<file path="src/rtl/product_bcd_conv.sv">
// Converts the signed multiplier product to sign + packed BCD, one double-dabble shift per clock.
// Optional build macro LEADING_ZERO_BLANK_EN: digits above the leading nonzero digit become 4'hF.
module product_bcd_conv #(
  parameter int W_product = 22,
  parameter int N_digits  = 7
) (
  input  logic                    clock,
  input  logic                    reset,
  input  logic                    done_in,
  input  logic [W_product-1:0]    product,
  output logic                    busy,
  output logic                    valid,
  output logic                    sign,
  output logic [4*N_digits-1:0]   bcd
);

  localparam int CNT_W = $clog2(W_product);
  localparam int BCD_W = 4 * N_digits;

  typedef enum logic [1:0] {
    S_IDLE = 2'd0,
    S_ARM  = 2'd1,
    S_CONV = 2'd2
  } state_t;

  state_t               state_q, state_d;
  logic                 done_dly_q, done_dly_d;
  logic                 busy_q, busy_d;
  logic                 valid_q, valid_d;
  logic                 sign_q, sign_d;
  logic [BCD_W-1:0]     bcd_q, bcd_d;
  logic [W_product-1:0] mag_q, mag_d;
  logic                 sgn_q, sgn_d;
  logic [BCD_W-1:0]     scratch_q, scratch_d;
  logic [CNT_W-1:0]     cnt_q, cnt_d;

  logic                 start;
  logic [BCD_W-1:0]     adj_scratch;
  logic [BCD_W-1:0]     shifted_scratch;
  logic [BCD_W-1:0]     final_bcd;

  assign start = done_in & ~done_dly_q;

  // Digit correction before the shift keeps each digit within 0..9 after doubling.
  always_comb begin
    adj_scratch = scratch_q;
    for (int i = 0; i < N_digits; i++) begin
      if (scratch_q[4*i +: 4] >= 4'd5) begin
        adj_scratch[4*i +: 4] = scratch_q[4*i +: 4] + 4'd3;
      end
    end
    shifted_scratch = {adj_scratch[BCD_W-2:0], mag_q[W_product-1]};
  end

`ifdef LEADING_ZERO_BLANK_EN
  always_comb begin
    logic seen_nonzero;
    final_bcd    = shifted_scratch;
    seen_nonzero = 1'b0;
    for (int i = N_digits - 1; i >= 1; i--) begin
      if (shifted_scratch[4*i +: 4] != 4'd0) begin
        seen_nonzero = 1'b1;
      end
      if (!seen_nonzero) begin
        final_bcd[4*i +: 4] = 4'hF;
      end
    end
  end
`else
  assign final_bcd = shifted_scratch;
`endif

  always_comb begin
    state_d    = state_q;
    done_dly_d = done_in;
    busy_d     = busy_q;
    valid_d    = 1'b0;
    sign_d     = sign_q;
    bcd_d      = bcd_q;
    mag_d      = mag_q;
    sgn_d      = sgn_q;
    scratch_d  = scratch_q;
    cnt_d      = cnt_q;

    case (state_q)
      S_IDLE: begin
        if (start) begin
          state_d = S_ARM;
          busy_d  = 1'b1;
        end
      end
      S_ARM: begin
        // Two's-complement negation; the most negative value maps to its own bit pattern,
        // which read as unsigned is exactly its magnitude.
        mag_d     = product[W_product-1] ? (~product + W_product'(1)) : product;
        sgn_d     = product[W_product-1];
        scratch_d = '0;
        cnt_d     = CNT_W'(W_product - 1);
        state_d   = S_CONV;
      end
      S_CONV: begin
        scratch_d = shifted_scratch;
        mag_d     = {mag_q[W_product-2:0], 1'b0};
        if (cnt_q == '0) begin
          bcd_d   = final_bcd;
          sign_d  = sgn_q;
          valid_d = 1'b1;
          busy_d  = 1'b0;
          state_d = S_IDLE;
        end else begin
          cnt_d = cnt_q - CNT_W'(1);
        end
      end
      default: begin
        state_d = S_IDLE;
        busy_d  = 1'b0;
      end
    endcase
  end

  always_ff @(posedge clock) begin
    if (reset) begin
      state_q    <= S_IDLE;
      done_dly_q <= 1'b0;
      busy_q     <= 1'b0;
      valid_q    <= 1'b0;
      sign_q     <= 1'b0;
      bcd_q      <= '0;
      mag_q      <= '0;
      sgn_q      <= 1'b0;
      scratch_q  <= '0;
      cnt_q      <= '0;
    end else begin
      state_q    <= state_d;
      done_dly_q <= done_dly_d;
      busy_q     <= busy_d;
      valid_q    <= valid_d;
      sign_q     <= sign_d;
      bcd_q      <= bcd_d;
      mag_q      <= mag_d;
      sgn_q      <= sgn_d;
      scratch_q  <= scratch_d;
      cnt_q      <= cnt_d;
    end
  end

  assign busy  = busy_q;
  assign valid = valid_q;
  assign sign  = sign_q;
  assign bcd   = bcd_q;

endmodule
</file>
<file path="config.mk">
export PLATFORM = ihp-sg13g2
export DESIGN_NAME = product_bcd_conv
export DESIGN_NICKNAME = d
export VERILOG_FILES = /design/src/rtl/product_bcd_conv.sv
export SDC_FILE = /design/constraint.sdc
export NUM_CORES = 1
export LEC_CHECK = 0
export BUFFER_PORTS_ARGS = -buffer_cell sg13g2_buf_4
export CORE_MARGIN = 22
export CORE_UTILIZATION = 40
export DETAILED_ROUTE_END_ITERATION = 10
export PLACE_DENSITY = 0.61
export SYNTH_ARGS = -nofsm -noshare
export SYNTH_HDL_FRONTEND = slang
export SYNTH_SLANG_ARGS = --single-unit
export TNS_END_PERCENT = 30
</file>
<file path="constraint.sdc">
create_clock -name clock -period 1.6 [get_ports clock]
set_input_delay 0.08 -clock clock [delete_from_list [all_inputs] [get_ports clock]]
set_output_delay 0.08 -clock clock [all_outputs]
set_load 0.05 [all_outputs]
</file>
==> results of run 1 <==
==> critical path, stage by stage (launching register included) <==
cell	delay, ps
dfrbpq_1	220
nor3_1	160
and2_1	170
and2_1	270
buf_1	230
and3_1	160
nor3_1	30
==> per-layer routing <==
metal | track usage [%] | vias to the layer above
Metal1 | - | 2650
Metal2 | 17.82 | 2207
Metal3 | 9.563 | 111
Metal4 | 0 | 0
Metal5 | 0 | -
==> layout make-up <==
| type | instances | area (um2) | share of cell area [%] |
|---|---|---|---|
| Multi-Input combinational cell | 507 | 4814 | 39.78 |
| Sequential cell | 90 | 4409 | 36.44 |
| Timing Repair Buffer | 131 | 1393 | 11.52 |
| Clock buffer | 17 | 749.3 | 6.193 |
| Tie cell | 90 | 653.2 | 5.398 |
| Inverter | 9 | 48.99 | 0.4049 |
| Clock inverter | 6 | 32.66 | 0.2699 |
==> power by group <==
| part | total (mW) | internal, mW | switching, mW |
|---|---|---|---|
| clock network | 2.22 | 1.51 | 0.708 |
| logic | 0.511 | 0.200 | 0.312 |
| registers | 3.20 | 3.16 | 0.0393 |
| total | 5.93 | 4.87 | 1.06 |
==> sequential cells by signal, summed over array words and instances, names as in the netlist, 2 cells and up <==
name and cells:
mag_q 22, cnt_q 5, scratch_q 28, bcd 28, state_q 2
==> kinds of logic after synthesis <==
logic type                count (synthesis)
and+or+nand+nor                         286
AOI/OAI and AO/OA                       188
DFF                                      90
buffers and inverters                    74
xor gates and xnor gates                 21
muxes                                    12
other                                     1
==> Yosys cell counts (all sizes together) <==
master,count
tiehi,1
a21oi,58
or2,6
nor3,26
nand3b,4
and3,9
o21ai,98
nor4,6
mux2,12
nor2b,19
buf,65
nand3,41
inv,9
nand4,2
xnor2,14
a221oi,12
nor2,74
nand2,58
dfrbpq,90
or3,1
a21o,11
and2,20
xor2,7
or4,2
a22oi,9
nand2b,18
==> stage by stage <==
stage	worst slack, ps	hold slack, ps	util (%)	std cells	instance area, um2
floorplan	478.2	170.1	-	761	10470
global placement	317.0	239.8	46.54	825	11290
detailed placement	259.4	239.1	46.54	825	11290
CTS	253.1	4.212	49.90	850	12100
global route	145.7	11.32	49.90	850	12100
finish	239.0	16.50	49.90	850	12100
==> worst paths after layout <==
| path | startpoint | endpoint | slack [ps] | cells after the start |
|---|---|---|---|---|
| worst max-delay path | cnt_q[0]$_SDFFE_PP0P_ | bcd[14]$_SDFFE_PP0P_ | 240 | 6 |
| worst min-delay path | product[8] | mag_q[8]$_SDFFE_PP0P_ | 20 | 3 |
| worst max register to register | cnt_q[0]$_SDFFE_PP0P_ | bcd[14]$_SDFFE_PP0P_ | 240 | 6 |
| worst min register to register | sign$_SDFFE_PP0P_ | sign$_SDFFE_PP0P_ | 300 | 2 |
==> flow_metrics.tcl, run 1 <==
set metrics [dict create \
    num_antenna_cells 0 \
    ys_top_cells_by_area "dfrbpq_1, o21ai_1, nor2_1" \
    fmax_mhz 734.8 \
    n_tap_cell 0 \
    crit_fanout 8 \
    mostFrequentLayoutCell "o21ai_1" \
    status "finished, violations left" \
    vias 4968 \
    drv_slew 0 \
    clk_latency_ps 300 \
    synth_mux_area_share_pct 2.216 \
    grt_pass1_wl_mm 30.83 \
    die_w_um 200.7 \
    drc 0 \
    cts_hold_buf 2 \
    yosys_warnings 1 \
    gp_congestion 0.5126 \
    finalHoldViolCount 0 \
    nets 871 \
    cts_setup_buffers 0 \
    antenna_found_initial 0 \
    hold_class "input port to register" \
    ys_seq_area_share_pct 44.87 \
    synth_compound_area_share_pct 18.59 \
    min_period_over_period_pct 85.06 \
    wl_mm 19.24 \
    max_cap_viol_count 0 \
    critPathKind "register to register" \
    clock-root-buffer "buf_8" \
    synthCells 672 \
    core-area_um2 24250 \
    dieArea_um2 40300 \
    rsz0062_at_grt "false" \
    final_cell_mix "o21ai_1, dfrbpq_1, tiehi" \
    gr-total-overflow 0 \
    rows 41 \
    fillers 1426 \
    netlist-cell-type-count 30 \
    cts_max_path_buffers 2 \
    cts_made_buffers 17 \
    finalSetupTns_ps 0 \
    drtIter0Drc 320 \
    synthXorXnorAreaFrac_pct 3.102 \
    drt_first_pass_iters 4 \
    fin_crit_ps 1361 \
    io_pins 56 \
    syn_avg_cell_area_um2 14.62 \
    wl_metal2_mm 10.91 \
    areaGrowthSynthToFinish_pct 23.13 \
    portBuffers 55 \
    wl_per_cell_um 22.64 \
    finalSetupViolations 0 \
    tightest_slew_ps 336.2 \
    dp_hpwl_mm 15.20 \
    viasPerCell 5.845 \
    grt_usage_pct 6.607 \
    h-tree-depth 4 \
    yosysTopAreaCell "dfrbpq_1" \
    cp-end-kind "register" \
    synth-simple-area-share_pct 25.07 \
    cp_data_arrival_time_ps 1540 \
    drv_fanout 1 \
    start_kind "register" \
    syn-cell-area_um2 9827 \
    ir_drop_mv 11.07 \
    top_layer "Metal4" \
    violations "max-fanout violations" \
    final.setup_skew_ps 2.864 \
    fp.dieH_um 200.7 \
    cts_tree "done" \
    cts.clk_slew.worst_paths_ps 30 \
    power_mw 5.928 \
    wl_metal3_mm 7.868 \
    cts_sinks 90 \
    ys_ff_latch 90 \
    wl_metal4_um 461 \
    yosysTopAreaCellShare_pct 44.87 \
    start_util_pct 40.52 \
    cts.repair.resized 0 \
    grt_max_degree 17 \
    layout-drive-gt1-share_pct 9.176 \
    critPathRequiredTime_ps 1770 \
    postRouteAntennaNets 0 \
    grt_pass1_vias 4914 \
    slew_headroom_pct 86.59 \
    power_density_nw_per_um2 489.9 \
    synth_comb_area_leader "simple AND/OR/NAND/NOR gates" \
    p_leak_nw 821.8 \
]
No activity file was read; power rests on OpenSTA's default activity.
==> run 2: changes to the inputs <==
Settings changed: CORE_ASPECT_RATIO set to 0.9, GPL_TIMING_DRIVEN set to 0, REMOVE_ABC_BUFFERS set to 1.
==> flow_metrics.tcl, run 2 (synthesis gave the netlist of run 1 again) <==
set metrics [dict create \
    status "finished, violations left" \
    violations "max-fanout violations" \
    final.setup_skew_ps 7.687 \
    h-tree-depth 4 \
    cp-end-kind "register" \
    cpPeakStageDelay_ps 210 \
    fillers 1444 \
    tightest_slew_ps 338.5 \
    num_antenna_cells 0 \
    drt_first_pass_iters 5 \
    metal2_usage_pct 17.91 \
    hold_class "input port to register" \
    dp_hpwl_mm 16.03 \
    final_cell_mix "o21ai_1, dfrbpq_1, tiehi" \
    path_buf_inv 6 \
    finalSetupViolations 0 \
    critPathKind "register to register" \
    max_cap_viol_count 0 \
    cts_tree "done" \
    cp_data_arrival_time_ps 1690 \
    rows 39 \
    crit_top_cell "buf_2" \
    io_pins 56 \
    drtIter0Drc 322 \
    cts_made_buffers 17 \
    power_density_nw_per_um2 486.9 \
    areaGrowthSynthToFinish_pct 24.46 \
    clk_latency_ps 300 \
    rsz0062_at_grt "false" \
    gr-usage-metal3_pct 10.65 \
    critPathRequiredTime_ps 1780 \
    path_delay_family "buffers and inverters" \
    p_leak_nw 819.0 \
    start_util_pct 40.37 \
    clock-root-buffer "buf_8" \
    dieArea_um2 40310 \
    ir_drop_mv 28.28 \
    portBuffers 55 \
    start_kind "register" \
    wl_per_cell_um 24.09 \
    drv_fanout 1 \
    fmax_mhz 663.1 \
    cts.clk_slew.worst_paths_ps 30 \
    grt_usage_pct 6.939 \
    viasPerCell 5.868 \
    startpoint "state_q[0]$_SDFFE_PP0P_" \
    crit_fanout 8 \
    n_tap_cell 0 \
    fp.dieH_um 192.7 \
    grt_max_degree 17 \
    worst_path_max_delay_cell "buf_1" \
    path_cells "buf_1 > buf_1 > nor2b_1 > buf_2 > nand3_1 > buf_2 > buf_2 > buf_4 > nand2_1 > o21ai_1 > and2_1" \
    vias 5041 \
    mostFrequentLayoutCell "o21ai_1" \
    finalHoldViolCount 0 \
    r2r_start "state_q[0]$_SDFFE_PP0P_" \
    layout-drive-gt1-share_pct 10.59 \
    drc 0 \
    grt_use_metal4_pct 0.1582 \
    drv_slew 0 \
    numPlacedInstances 827 \
    core-area_um2 24340 \
    cts_max_path_buffers 2 \
    finalSetupTns_ps 0 \
    gr-total-overflow 0 \
    slew_headroom_pct 86.50 \
    cts_sinks 90 \
    postRouteAntennaNets 0 \
    min_period_over_period_pct 94.25 \
    multiInputGateArea_um2 4828 \
    wl_mm 20.70 \
    final_cell_count_no_fill 859 \
    grt_busiest_layer "Metal2" \
    gp_congestion 0.5166 \
    die_w_um 209.2 \
    fin_crit_ps 1508 \
    antenna_found_initial 0 \
    min_from "product[11]" \
    grt_pass1_wl_mm 32.65 \
    nets 880 \
    regArea_um2 4409 \
    grt_pass1_vias 5069 \
]
==> run 2: path summary, 6_finish.rpt <==
kind                                               end  slack, ps  depth (start not counted)
worst min register to register       sign$_SDFFE_PP0P_        290                          2
worst min-delay path            mag_q[11]$_SDFFE_PP0P_         40                          3
worst max-delay path              bcd[19]$_SDFFE_PP0P_         90                         11
worst max register to register    bcd[19]$_SDFFE_PP0P_         90                         11
==> run 2: stage by stage <==
step	utilization [%]	hold slack, ps	setup WS, ps	total power [mW]	area [um2]
floorplan	-	132.7	-723.4	3.524	9925
global placement	44.05	244.0	-1821	3.693	10720
detailed placement	46.32	245.2	-369.7	3.745	11270
CTS	49.99	8.221	13.15	5.999	12170
global route	50.25	36.20	1.083	6.148	12230
finish	50.25	36.67	92.04	5.955	12230
==> run 2: where the power goes <==
group | internal (mW) | switching (mW)
combinational | 0.208 | 0.331
sequential | 3.16 | 0.0369
clock | 1.51 | 0.710
==> run 2: cell type report <==
cell class | instances | share of cell area [%]
clock buffer | 17 | 6.127
clock inverter | 6 | 0.2670
inverter | 9 | 0.4005
multi-input combinational | 507 | 39.47
sequential | 90 | 36.05
tie | 90 | 5.340
timing repair buffer | 140 | 12.34
==> run 2: repair_timing <==
item / 4_1_cts / 5_1_grt
setup endpoints to repair: 32 / 23
cloned: 0 / 0
setup buffers: 1 / 4
hold buffers: 5 / 0
gates resized for setup: 13 / 8
endpoints found under the hold margin: 7 / 0
==> run 2: worst register-to-register path, stage by stage (launching register included) <==
cell and delay, ps:
dfrbpq_1 190, buf_1 140, buf_1 210, nor2b_1 80, buf_2 80, nand3_1 50
buf_2 120, buf_2 160, buf_4 150, nand2_1 70, o21ai_1 50, and2_1 100
==> run 2: per-layer routing <==
metal / wire length [um] / part of all wire (%)
Metal5: 0 / 0
Metal3: 8936 / 43
Metal2: 11090 / 54
Metal4: 670 / 3.2
